File: config.mk
export PLATFORM = asap7
export DESIGN_NAME = s2c_call_sched
export DESIGN_NICKNAME = d
export VERILOG_FILES = /design/src/rtl/s2c_call_sched.sv
export SDC_FILE = /design/constraint.sdc
export NUM_CORES = 1
export LEC_CHECK = 0
export ABC_AREA = 1
export BUFFER_PORTS_ARGS = -buffer_cell BUFx2_ASAP7_75t_R
export CAP_MARGIN = 20
export CORE_MARGIN = 1.2
export CORE_UTILIZATION = 35
export CORNER = BC
export DETAILED_ROUTE_END_ITERATION = 16
export HOLD_SLACK_MARGIN = 5.0
export MAX_ROUTING_LAYER = M5
export PLACE_DENSITY = 0.59
export SYNTH_ARGS = -nofsm -noshare
export SYNTH_HDL_FRONTEND = slang
export SYNTH_SLANG_ARGS = --single-unit
export TNS_END_PERCENT = 100
File: constraint.sdc
# times in ps, capacitances in fF
create_clock -name clk -period 311 [get_ports clk]
set_clock_uncertainty 20 [all_clocks]
set_input_delay 46.65 -clock clk [delete_from_list [all_inputs] [get_ports clk]]
set_output_delay 46.65 -clock clk [all_outputs]
set_load 0.5 [all_outputs]
File: src/rtl/s2c_call_sched.sv
// s2c_call_sched: shares one s2cif function-call channel between NREQ requesters using
// round-robin arbitration, one call in flight, sticky end-of-data flags and a result timeout.
module s2c_call_sched #(
  parameter int NREQ = 4,
  parameter int DW   = 32,
  parameter int TMO  = 1023
) (
  input  logic              clk,
  input  logic              rst_n,
  input  logic [NREQ-1:0]   req_valid_i,
  input  logic [NREQ*8-1:0] req_id_i,
  input  logic [NREQ*8-1:0] req_fn_i,
  output logic [NREQ-1:0]   req_ready_o,
  output logic [NREQ-1:0]   rsp_valid_o,
  output logic [31:0]       rsp_ret_o,
  output logic [DW-1:0]     rsp_data_o,
  output logic              call_valid_o,
  input  logic              call_ready_i,
  output logic [7:0]        call_id_o,
  output logic [7:0]        call_fn_o,
  input  logic              cret_valid_i,
  input  logic [31:0]       cret_ret_i,
  input  logic [DW-1:0]     cret_data_i,
  output logic [NREQ-1:0]   done_o,
  output logic              busy_o
);

  localparam int GW = $clog2(NREQ);
  localparam int TW = $clog2(TMO + 1);

  localparam logic [1:0] S_IDLE  = 2'd0;
  localparam logic [1:0] S_ISSUE = 2'd1;
  localparam logic [1:0] S_WAIT  = 2'd2;
  localparam logic [1:0] S_RESP  = 2'd3;

  localparam logic [GW-1:0] LAST_RST = GW'(NREQ - 1);
  localparam logic [TW-1:0] TMO_V    = TW'(TMO);
  localparam logic [31:0]   RET_EOD  = 32'hFFFF_FFFF;
  localparam logic [31:0]   RET_TMO  = 32'hFFFF_FFFE;

  function automatic logic [NREQ-1:0] onehot(input logic [GW-1:0] idx);
    logic [NREQ-1:0] v;
    v      = {NREQ{1'b0}};
    v[idx] = 1'b1;
    return v;
  endfunction

  logic [1:0]      state_q, state_d;
  logic [GW-1:0]   last_q, last_d;
  logic [GW-1:0]   gnt_q, gnt_d;
  logic [7:0]      call_id_q, call_id_d;
  logic [7:0]      call_fn_q, call_fn_d;
  logic            call_valid_q, call_valid_d;
  logic [TW-1:0]   timer_q, timer_d;
  logic [NREQ-1:0] rsp_valid_q, rsp_valid_d;
  logic [31:0]     rsp_ret_q, rsp_ret_d;
  logic [DW-1:0]   rsp_data_q, rsp_data_d;
  logic [NREQ-1:0] done_q, done_d;
  logic            busy_q;
  logic            run_q;

  logic            gnt_found_s;
  logic [GW-1:0]   gnt_idx_s;
  logic [GW:0]     rr_sum_s;
  logic [GW-1:0]   rr_cand_s;
  logic            rr_take_s;
  logic [NREQ-1:0] req_ready_s;

  // Round-robin search starting one past the last served requester.
  always_comb begin
    gnt_found_s = 1'b0;
    gnt_idx_s   = {GW{1'b0}};
    rr_sum_s    = {(GW+1){1'b0}};
    rr_cand_s   = {GW{1'b0}};
    rr_take_s   = 1'b0;
    for (int k = 0; k < NREQ; k++) begin
      rr_sum_s    = {1'b0, last_q} + (GW+1)'(k + 1);
      rr_cand_s   = (rr_sum_s >= (GW+1)'(NREQ)) ? GW'(rr_sum_s - (GW+1)'(NREQ)) : GW'(rr_sum_s);
      rr_take_s   = req_valid_i[rr_cand_s] & ~gnt_found_s;
      gnt_idx_s   = rr_take_s ? rr_cand_s : gnt_idx_s;
      gnt_found_s = gnt_found_s | rr_take_s;
    end
  end

  // Next-state and output-register logic of the call FSM.
  always_comb begin
    state_d      = state_q;
    last_d       = last_q;
    gnt_d        = gnt_q;
    call_id_d    = call_id_q;
    call_fn_d    = call_fn_q;
    call_valid_d = call_valid_q;
    timer_d      = timer_q;
    rsp_valid_d  = {NREQ{1'b0}};
    rsp_ret_d    = rsp_ret_q;
    rsp_data_d   = rsp_data_q;
    done_d       = done_q;
    req_ready_s  = {NREQ{1'b0}};
    case (state_q)
      S_IDLE: begin
        if (run_q && gnt_found_s) begin
          req_ready_s = onehot(gnt_idx_s);
          gnt_d       = gnt_idx_s;
          call_id_d   = req_id_i[{gnt_idx_s, 3'b000} +: 8];
          call_fn_d   = req_fn_i[{gnt_idx_s, 3'b000} +: 8];
          // A requester that already hit end-of-data is answered locally.
          if (done_q[gnt_idx_s]) begin
            state_d     = S_RESP;
            rsp_valid_d = onehot(gnt_idx_s);
            rsp_ret_d   = RET_EOD;
            rsp_data_d  = {DW{1'b0}};
          end else begin
            state_d      = S_ISSUE;
            call_valid_d = 1'b1;
          end
        end else begin
          state_d = S_IDLE;
        end
      end
      S_ISSUE: begin
        if (call_ready_i) begin
          call_valid_d = 1'b0;
          timer_d      = {TW{1'b0}};
          state_d      = S_WAIT;
        end else begin
          state_d = S_ISSUE;
        end
      end
      S_WAIT: begin
        if (cret_valid_i) begin
          state_d     = S_RESP;
          rsp_valid_d = onehot(gnt_q);
          rsp_ret_d   = cret_ret_i;
          rsp_data_d  = cret_data_i;
        end else if (timer_q == TMO_V) begin
          state_d     = S_RESP;
          rsp_valid_d = onehot(gnt_q);
          rsp_ret_d   = RET_TMO;
          rsp_data_d  = {DW{1'b0}};
        end else begin
          timer_d = timer_q + TW'(1);
        end
      end
      S_RESP: begin
        done_d  = done_q | ({NREQ{rsp_ret_q[31]}} & onehot(gnt_q));
        last_d  = gnt_q;
        state_d = S_IDLE;
      end
      default: begin
        state_d = S_IDLE;
      end
    endcase
  end

  // State and output registers; run_q holds off arbitration until the first edge after reset.
  always_ff @(posedge clk or negedge rst_n) begin
    if (!rst_n) begin
      state_q      <= S_IDLE;
      last_q       <= LAST_RST;
      gnt_q        <= {GW{1'b0}};
      call_id_q    <= 8'd0;
      call_fn_q    <= 8'd0;
      call_valid_q <= 1'b0;
      timer_q      <= {TW{1'b0}};
      rsp_valid_q  <= {NREQ{1'b0}};
      rsp_ret_q    <= 32'd0;
      rsp_data_q   <= {DW{1'b0}};
      done_q       <= {NREQ{1'b0}};
      busy_q       <= 1'b0;
      run_q        <= 1'b0;
    end else begin
      state_q      <= state_d;
      last_q       <= last_d;
      gnt_q        <= gnt_d;
      call_id_q    <= call_id_d;
      call_fn_q    <= call_fn_d;
      call_valid_q <= call_valid_d;
      timer_q      <= timer_d;
      rsp_valid_q  <= rsp_valid_d;
      rsp_ret_q    <= rsp_ret_d;
      rsp_data_q   <= rsp_data_d;
      done_q       <= done_d;
      busy_q       <= (state_d != S_IDLE);
      run_q        <= 1'b1;
    end
  end

  assign req_ready_o  = req_ready_s;
  assign rsp_valid_o  = rsp_valid_q;
  assign rsp_ret_o    = rsp_ret_q;
  assign rsp_data_o   = rsp_data_q;
  assign call_valid_o = call_valid_q;
  assign call_id_o    = call_id_q;
  assign call_fn_o    = call_fn_q;
  assign done_o       = done_q;
  assign busy_o       = busy_q;

endmodule
After elaboration in Yosys (flattened, before gate mapping)
Index checks and enable logic that the tools add are counted.

operators by class
  reductions and logical operators = 12
  add/sub/neg operators = 9
  magnitude comparators = 12
  mux-type cells = 53
  equal/unequal tests = 11
  shift operators = 2
  bitwise logic cells = 11

operator list
  cell                     count
  $mux W32                 8
  $pmux W32 S2             2
  $shiftx A32 B6 Y8        2
  $mux W10                 3
  $mux W2                  13
  $mux W4                  6
  $pmux W10 S2             1
  $lt A2 B3 Y1 const B     6
  $ge A3 B3 Y1 const B     4
  $ne A2 B2 Y1 const B     6
  $reduce_and A4 Y1        3
  $add A10 B1 Y10 const B  1
  $bmux W1 S2              5
  $eq A10 B10 Y1 const B   1
  $mux W1                  10
  $pmux W2 S4              1
  $pmux W4 S2              1
  $reduce_bool A2 Y1       4
  $sub A2 B1 Y2 const B    4
  $add A2 B2 Y3 const B    2
  $and A4 B4 Y4            1
  $demux W1 S2             2
  $eq A2 B2 Y1 const B     2
  $ge A2 B1 Y1 const B     2
  12 further kinds         20

word-level totals
  word-level logic and storage cells = 123
  output and inout bits = 94
  bits in registers = 107
  input bits = 136

Logic depth before layout (Yosys ltp)
Gate-level depths: netlist of run 1.

  word-level depth = 21
  mapped depth = 16
  depth with buffers taken out = 14

Worst setup path before layout of run 1
OpenSTA, ideal clock, no wires.

  kind = register to output
  from = register last_q[1]
  to = output port req_ready_o[1]
  cell stages (with the launch flop) = 11
  arrival = 239.0 ps
  path buffers = 2
  path slack = 5.3 ps
  required time = 244.4 ps
  cells stage by stage = DFFASRHQNx1 -> XOR2x2 -> INVx2 -> NAND2x2 -> NAND2x2 -> NAND2x2 -> NOR2x1 -> NOR3x1 -> AND3x1 -> BUFx3 -> BUFx4f

between the ends
  cells in the longest elaborated chain, start to end = 20
  elaborated cells between the ends (all ways) = 45
  those cells by class = 8 x add/sub; 6 x order compare; 20 x mux; 9 x bitwise; 2 x reduce/logical

RTL lines
  what                                                                RTL line  text
  from (decl)                                                         49        logic [GW-1:0] last_q, last_d;
  from (signal assigned)                                              173       last_q <= last_d;
  $add A2 B1 Y3                                                       77        rr_sum_s = {1'b0, last_q} + (GW+1)'(k + 1);
  $ge A3 B3 Y1 or $sub A2 B1 Y2 (tied branches)                       78        rr_cand_s = (rr_sum_s >= (GW+1)'(NREQ)) ? GW'(rr_sum_s - (GW+1)'(NREQ)) : GW'(rr_sum_s);
  $mux W2                                                             78
  $bmux W1 S2                                                         79        rr_take_s = req_valid_i[rr_cand_s] & ~gnt_found_s;
  $mux W1 (implied by the code)                                       79
  $not A1 Y1                                                          79
  $and A1 B1 Y1                                                       79
  $or A1 B1 Y1                                                        81        gnt_found_s = gnt_found_s | rr_take_s;
  (+4 left out)                                                       -
  $and A1 B1 Y1                                                       79
  $mux W2                                                             80        gnt_idx_s = rr_take_s ? rr_cand_s : gnt_idx_s;
  $lt A2 B3 Y1 (implied by the code) or $ge A2 B1 Y1 (tied branches)  44        v[idx] = 1'b1;
  $logic_and A1 B1 Y1 (implied by the code)                           44
  $mux W1 (implied by the code)                                       44
  $demux W1 S2                                                        44
  $mux W4 (*)                                                         101       if (run_q && gnt_found_s) begin
  $mux W4 (*)                                                         99        case (state_q)
  to (decl)                                                           13        output logic [NREQ-1:0] req_ready_o,

Mark *: on every way between the ends. The rest lies on a longest branch, timed or not. The select of a mux whose other input is x is not followed.

Worst setup path after layout of run 1
  from = register last_q[0]
  to = output port req_ready_o[2]

The elaborated chain is that of the path after synthesis.

==> results of run 1 <==
[sequential cells by signal, summed over array words and instances (netlist names)]
signal        count
state_q           2
rsp_ret_o        32
run_q             1
done_o            4
call_id_o         8
rsp_valid_o       4
busy_o            1
timer_q          10
call_fn_o         8
call_valid_o      1
last_q            2
gnt_q             2
rsp_data_o       32
[logic make-up (layout without fill, tap and decap cells)]
| logic type | Yosys count | count (layout) |
|---|---|---|
| and+or+nand+nor | 233 | 233 |
| DFF | 107 | 107 |
| buffers and inverters | 151 | 662 |
| xor gates and xnor gates | 7 | 7 |
| AOI/OAI and AO/OA | 151 | 151 |
| other | 1 | 108 |
[final cells by class]
type | instances | share of cell area [%]
Clock inverter | 6 | 0.580
Timing Repair Buffer | 523 | 29.8
Clock buffer | 10 | 0.704
Multi-Input combinational cell | 391 | 30.4
Inverter | 123 | 3.93
Tie cell | 108 | 3.35
Tap cell | 118 | 2.44
Sequential cell | 107 | 28.8
[worst register-to-register path, delay by kind of cell, from the launching register on]
kind	cells	stage delay, ps
AOI/OAI and AO/OA	3	33
buffers and inverters	6	106
DFF	1	48
and+or+nand+nor	8	103
[cell usage in the layout, fill, tap and decap left out, types with 2 or more instances in the layout]
master       netlist  routed
INVx2              4       6
OA21x2             2       2
NOR2x2             6      10
BUFx2             15     457
NOR3x1             3       2
NOR2x1            92      88
AND2x2             8       8
BUFx4              0      10
NAND2x1           77      76
AND3x1            16      14
AOI22x1           32      32
BUFx6f             5      26
AO21x1            21      21
BUFx3              6      31
OAI22x1            5       5
XOR2x2             4       4
AND3x4             0       2
NAND3x2            0       3
BUFx12f            1       5
OAI21x1           48      48
OR4x1              5       5
AOI21x1           42      42
INVx1            118     116
TIEHIx1            1     108
DFFASRHQNx1      107     107
INVx5              0       4
NAND2x2           12      13
XNOR2x2            3       3
NAND3x1           11       8
BUFx4f             1       3
[metrics by stage]
| step | setup WS (ps) | util [%] | cell area (um^2) |
|---|---|---|---|
| 6_report | -20.3 | 55.1 | 141 |
| 5_1_grt | -33.4 | 55.1 | 141 |
| 4_1_cts | -24.5 | 54.5 | 139 |
| 3_3_place_gp | 0.844 | 45.5 | 116 |
| 3_5_place_dp | -1.36 | 45.5 | 116 |
| 2_1_floorplan | 5.34 | - | 95.2 |
[power by group through the flow]
stage | logic [mW] | clock network (mW) | registers [mW]
floorplan | 1.34 | 0 | 0.887
global placement | 1.80 | 0 | 0.894
detailed placement | 1.80 | 0 | 0.896
CTS | 2.15 | 0.293 | 0.880
global route | 2.33 | 0.306 | 0.891
finish | 2.22 | 0.285 | 0.880
[worst max path at each step]
stage                     startpoint              to  cells after the start
after global routing       last_q[0]  req_ready_o[2]                     12
after global placement     last_q[0]   rsp_ret_o[18]                     16
after floorplan            last_q[1]  req_ready_o[1]                     10
final                      last_q[0]  req_ready_o[2]                     12
after CTS                  last_q[0]  req_ready_o[2]                     12
after detailed placement   last_q[0]   rsp_ret_o[19]                     16
[layer usage]
layer | track usage [%] | up-vias | wire, um | share of wire [%]
M1 | - | 3147 | - | -
M2 | 20.7 | 4299 | 935 | 38
M3 | 16.6 | 513 | 1120 | 46
M4 | 3.20 | 109 | 303 | 12
M5 | 2.26 | 0 | 97 | 4.0
M6 | - | 0 | 0 | 0
M7 | - | - | 0 | 0
[repair_timing]
action | in CTS | in global routing
pin swaps | 28 | 20
hold buffers | 230 | 2
resized for setup | 42 | 25
gates cloned | 4 | 3
endpoints found under the setup margin | 52 | 86
hold endpoints to repair | 178 | 2
setup buffers | 24 | 7
==> summary.md, run 1 <==
| Metric | Value |
|---|---|
| Post-synth top area cell | `DFFASRHQNx1` |
| Final WS setup | `-20.3 ps` |
| Most common cell in the netlist | `INVx1` |
| Synth area leaders | `DFFASRHQNx1 (45%), NOR2x1 (8.9%), NAND2x1 (7.4%)` |
| IO buf count | `229` |
| Endpoints failing setup | `68` |
| RR Endpoint | `rsp_data_o[11]` |
| Adder-Cell Fraction of Synth Area | `0%` |
| Critical path type | `flip-flop to primary output` |
| # rows | `between 50 and 60` |
| Simple-gate share of the synthesized area | `24.9%` |
| Mapped Area | `90.5 um^2` |
| CTS HTree Levels | `3` |
| Yosys warning count | `1` |
| Primary FF master, synth | `DFFASRHQNx1` |
| CP Capture Type | `primary output` |
| Largest net degree at the start of global routing | `69` |
| CP startpoint kind | `flip-flop` |
| Slowest CP cell | `DFFASRHQNx1` |
| Seq/Total Area, Yosys | `between 40% and 50%` |
| Total die area | `around 340 um^2` |
| Share of post-route cells with drive strength above 1 | `46.8%` |
| Reg power frac | `26.0%` |
| Setup repair after global routing missed its margin | `true` |
| Vias in the first global route | `7,475` |
| Worst relative slew slack | `between 40% and 50%` |
| # IOs | `between 200 and 250` |
| Fin. max-slew vios | `0` |
| Unique masters post-synth | `31` |
| Worst Path Required | `between 200 and 250 ps` |
| Placed Cells | `roughly 1,100` |
| First-pass GRT wire length | `3.87 mm` |
| DR pass1 iterations | `3` |
| CORE AREA | `between 200 and 300 um^2` |
| Via count | `8,068` |
| Crit path max-delay family | `buffers and inverters` |
| Initial Util | `35.4%` |
| P_sw | `roughly 1.5 mW` |
| Die height | `18.5 um` |
| Critical path buffers and inverters | `5` |
| Maximum root-to-sink buffer count | `2` |
| PwrDens | `24,100 nW/um^2` |
| CP Cell Sequence | `BUFx6f, BUFx6f, NOR2x2, BUFx3, OAI21x1, NAND2x1, NOR2x1, OAI21x1, NAND2x2, INVx2, AND3x1, BUFx3` |
| Worst-path clk slew | `25 ps` |
| # fillers | `between 1,000 and 1,500` |
| Post-synthesis xor/xnor area fraction | `1.24%` |
| CTS root buf | `BUFx4` |
| Worst Path Max Fanout | `7` |
| Synthesis-to-layout area growth | `55.5%` |
| Min Hold Slack | `8.41 ps` |
| FF/Latch Area | `40.6 um^2` |
| Pint | `between 1.5 and 2 mW` |
| Yosys top cell area share | `44.8%` |
| Tmin final | `331 ps` |
| Crit path DAT | `~260 ps` |
| VDD IR max | `0.00787 V` |
| Routability cong. | `0.585` |
| Iter 0 DRT Violations | `about 140` |
| Failing checks | `negative setup slack` |
| Commonest cells post-synth | `INVx1 (118), DFFASRHQNx1 (107), NOR2x1 (92)` |
| Gr usage total | `a little under an eighth` |
| Status | `finished, violations left` |
| Final Cycle Share | `107%` |
| Total power | `~3.4 mW` |
| Seq cells post-synth | `approximately 110` |
| WHS Endpoint | `call_id_o[2]` |
| Nets | `about 1,400` |
| # diodes | `0` |
| Slew of the pin with the lowest slew margin | `162 ps` |
| Multi-input gate area | `around 43 um^2` |
| CTS tree | `done` |
| CTS Buf Count | `9` |
| Hold Startpoint | `req_id_i[2]` |
| Pleak | `approximately 75 nW` |
| Hold depth | `5` |
| Share of total power in combinational logic | `65.6%` |
| Gate Count Post-Synth | `650` |
| DRC errors left | `0` |
| Grt total ovfl | `0` |
| R2R setup slack | `-12 ps` |
| MaxCap Viol Count | `0` |
| Sw Ratio | `around 44%` |
| Routed length per instance | `1.77 um` |
| R2R cell count | `17` |
| Avg Cell Area, Syn | `0.139 um^2` |
| Detailed Place HPWL | `1.75 mm` |
| Antenna Nets Post-Route | `0` |
| CTS Sinks | `between 100 and 150` |
| F_max | `3020 MHz` |
| DR vias/cell | `5.82` |
| Hold WC Path Type | `input pin to flip-flop` |
| Final WL | `roughly 2.5 mm` |
| Largest family of logic cells by synthesized area | `simple AND/OR/NAND/NOR gates` |
| Setup TNS | `-602 ps` |
| Chip width | `18.5 um` |
| Fraction of registers with async set/reset | `100%` |
| Compound-Gate Fraction of Synth Area | `20.0%` |
| Clk pwr share | `8.4%` |
| Clock latency on the worst-skew pair | `52 ps` |
| Post-Layout Cell Count | `between 1,000 and 1,500` |
| Reg-to-reg startpoint | `last_q[0]` |
| Max incr delay on CP | `48 ps` |
| Hold Fails Final Rpt | `0` |
(Power assumes the default switching activity.)
==> inputs of run 2 (changes only) <==
--- a/config.mk
+++ b/config.mk
@@ -9,12 +9,13 @@
 export BUFFER_PORTS_ARGS = -buffer_cell BUFx2_ASAP7_75t_R
 export CAP_MARGIN = 20
 export CORE_MARGIN = 1.2
-export CORE_UTILIZATION = 35
+export CORE_UTILIZATION = 50
 export CORNER = BC
+export CTS_BUF_LIST = BUFx2_ASAP7_75t_R
 export DETAILED_ROUTE_END_ITERATION = 16
 export HOLD_SLACK_MARGIN = 5.0
 export MAX_ROUTING_LAYER = M5
-export PLACE_DENSITY = 0.59
+export PLACE_DENSITY = 0.76
 export SYNTH_ARGS = -nofsm -noshare
 export SYNTH_HDL_FRONTEND = slang
 export SYNTH_SLANG_ARGS = --single-unit
==> constraint.sdc (replaced) <==
# times in ps, capacitances in fF
create_clock -name clk -period 359 [get_ports clk]
set_clock_uncertainty 20 [all_clocks]
set_input_delay 53.85 -clock clk [delete_from_list [all_inputs] [get_ports clk]]
set_output_delay 53.85 -clock clk [all_outputs]
set_load 0.5 [all_outputs]
==> run 2 against run 1 <==
The flow now finishes without violations. Critical path depth unchanged. Register-to-register slack better by 22 ps. Flip-flop and latch count unchanged. Critical path type unchanged. Largest power group unchanged.
==> summary.md, run 2 (synthesized netlist as in run 1, its figures left out) <==
| Metric | Value |
|---|---|
| CP Capture Type | `primary output` |
| Via count | `7,857 (-2.6%)` |
| Initial Util | `51.1% (+16 points)` |
| MaxCap Viol Count | `0 (unchanged)` |
| Vias in the first global route | `7,781 (+4.1%)` |
| CTS root buf | `BUFx2` |
| CTS HTree Levels | `3 (unchanged)` |
| DR vias/cell | `5.97 (+2.6%)` |
| Die height | `15.9 um (-14%)` |
| # diodes | `0 (unchanged)` |
| CORE AREA | `177 um^2 (-31%)` |
| Routability cong. | `0.609 (+4.1%)` |
| Crit path DAT | `275 ps (+11 ps)` |
| Worst Path Max Fanout | `7 (unchanged)` |
| Status | `complete, no violations` |
| Maximum root-to-sink buffer count | `2 (unchanged)` |
| Critical path buffers and inverters | `4 (-1)` |
| Grt total ovfl | `0 (unchanged)` |
| DRC errors left | `0 (unchanged)` |
| # rows | `49 (-17%)` |
| Chip width | `15.9 um (-14%)` |
| F_max | `between 2000 and 3000 MHz` |
| CP startpoint kind | `flip-flop` |
| Hold WC Path Type | `input pin to flip-flop` |
| Hold Fails Final Rpt | `0 (unchanged)` |
| Tmin final | `349 ps` |
| Detailed Place HPWL | `1.60 mm (-8.8%)` |
| Antenna Nets Post-Route | `0 (unchanged)` |
| Pleak | `66.6 nW (-11%)` |
| Setup repair after global routing missed its margin | `true` |
| Most used cell along the critical path | `NAND2x2` |
| # IOs | `230 (unchanged)` |
| Routed length per instance | `1.84 um (+3.8%)` |
| CTS tree | `done` |
| First-pass GRT wire length | `3.80 mm (-1.9%)` |
| Gr usage total | `15.4% (+4.1 points)` |
| Placed Cells | `1,074 (-2.9%)` |
| Post-Layout Cell Count | `1,315 (-5.1%)` |
| CTS Sinks | `107 (unchanged)` |
| Pint | `1.44 mW (-24%)` |
| Nets | `1,348 (-3.6%)` |
| CP Cell Sequence | `BUFx6f, INVx5, NAND2x1, NAND2x2, NAND2x2, NAND2x2, NAND2x2, NOR2x2, INVx1, NAND2x2, AND3x1, BUFx2` |
| Total power | `2.68 mW (-21%)` |
| VDD IR max | `0.00806 V (+2.5%)` |
| Iter 0 DRT Violations | `118 (-14%)` |
| Max incr delay on CP | `52 ps (+4 ps)` |
| Slew of the pin with the lowest slew margin | `115 ps (-47.4 ps)` |
| Reg power frac | `28.6% (+2.6 points)` |
| Synthesis-to-layout area growth | `46.0%` |
| Total die area | `251 um^2 (-26%)` |
| Fin. max-slew vios | `0 (unchanged)` |
| Final Cycle Share | `97.2%` |
| Worst relative slew slack | `64.2% (+15 points)` |
| Leading cell type in the layout, fill and taps excluded | `BUFx2` |
| Min Hold Slack | `10.4 ps (+2.01 ps)` |
| IO buf count | `229 (unchanged)` |
| Most frequent cells in the layout | `BUFx2 (447), INVx1 (118), TIEHIx1 (108)` |
| Share of post-route cells with drive strength above 1 | `43.8% (-3.0 points)` |
| Sw Ratio | `46.3% (+1.9 points)` |
| Share of total power in combinational logic | `63.5% (-2.1 points)` |
| Final WL | `2.42 mm (-1.5%)` |
| PwrDens | `20,200 nW/um^2 (-16%)` |
| P_sw | `1.24 mW (-18%)` |
| CTS Buf Count | `9 (unchanged)` |
| Slowest CP cell | `DFFASRHQNx1` |
| Endpoints failing setup | `0 (-100%)` |
| DR pass1 iterations | `4 (+1)` |
| Worst-path clk slew | `37 ps (+12 ps)` |
| Crit path max-delay family | `simple AND/OR/NAND/NOR gates` |
| Largest net degree at the start of global routing | `40 (-42%)` |
| Clk pwr share | `7.9% (-0.5 points)` |
| Clock latency on the worst-skew pair | `53 ps (+2 ps)` |
| Critical path type | `flip-flop to primary output` |
| Worst Path Required | `285 ps (+41 ps)` |
run 2: power groups by stage:
stage | clock (mW) | combinational (mW) | sequential [mW]
6_report | 0.211 | 1.70 | 0.765
5_1_grt | 0.225 | 1.78 | 0.774
4_1_cts | 0.214 | 1.64 | 0.762
3_5_place_dp | 0 | 1.47 | 0.779
3_3_place_gp | 0 | 1.46 | 0.777
2_1_floorplan | 0 | 1.16 | 0.768
run 2: timing repair:
item | in CTS | in global routing
setup endpoints to repair | 4 | 4
hold endpoints to repair | 100 | 1
setup buffers | 9 | 6
cloned | 0 | 1
pin swaps | 3 | 6
hold buffers | 208 | 1
resized for setup | 1 | 5
run 2: layout make-up:
type                    instances  area (um^2)
clock buffers                   9        0.656
clock inverters                 7        0.612
fillers                       910         45.0
inverters                     123         5.50
multi-input cells             391         42.0
flip-flops and latches        107         40.6
well taps                      98         2.86
tie cells                     108         4.72
repair buffers                472         35.2
run 2: worst register-to-register path, stage delays in order, from the launching register on:
cell and delay [ps]:
DFFASRHQNx1 52, BUFx6f 20, INVx5 11, NAND2x1 12
NAND2x2 15, NAND2x2 11, NAND2x2 12, NAND2x2 13
NAND2x2 15, BUFx3 20, INVx2 12, OAI21x1 15
AOI21x1 19, NOR2x2 19, AOI21x1 11, BUFx6f 22
OAI21x1 35
run 2: final timing paths:
path	from	end	slack, ps	cells past startpoint
min in group asynchronous	rst_n	last_q[0]	16	4
max	last_q[0]	req_ready_o[2]	10	12
max in group asynchronous	rst_n	call_valid_o	247	5
min reg2reg	rsp_data_o[19]	rsp_data_o[19]	19	1
max reg2reg	last_q[0]	rsp_data_o[11]	11	16
min	call_ready_i	state_q[0]	10	4
run 2: metrics by stage:
stage	setup slack (ps)	util, %	area [um^2]	TNS, ps
after global routing	-3.61	74.6	132	-6.62
after detailed placement	25.3	64.3	114	0
after global placement	30.3	64.3	114	0
after CTS	2.15	74.1	131	0
final	9.90	74.6	132	0
after floorplan	46.1	-	95.2	0
run 2: layer usage:
layer	track usage, %	share of wire, %	routed length (um)
M2	24.4	32	765
M5	4.39	6.4	155
M7	-	0	0
M3	25.4	51	1230
M6	-	0	0
M4	3.41	11	267
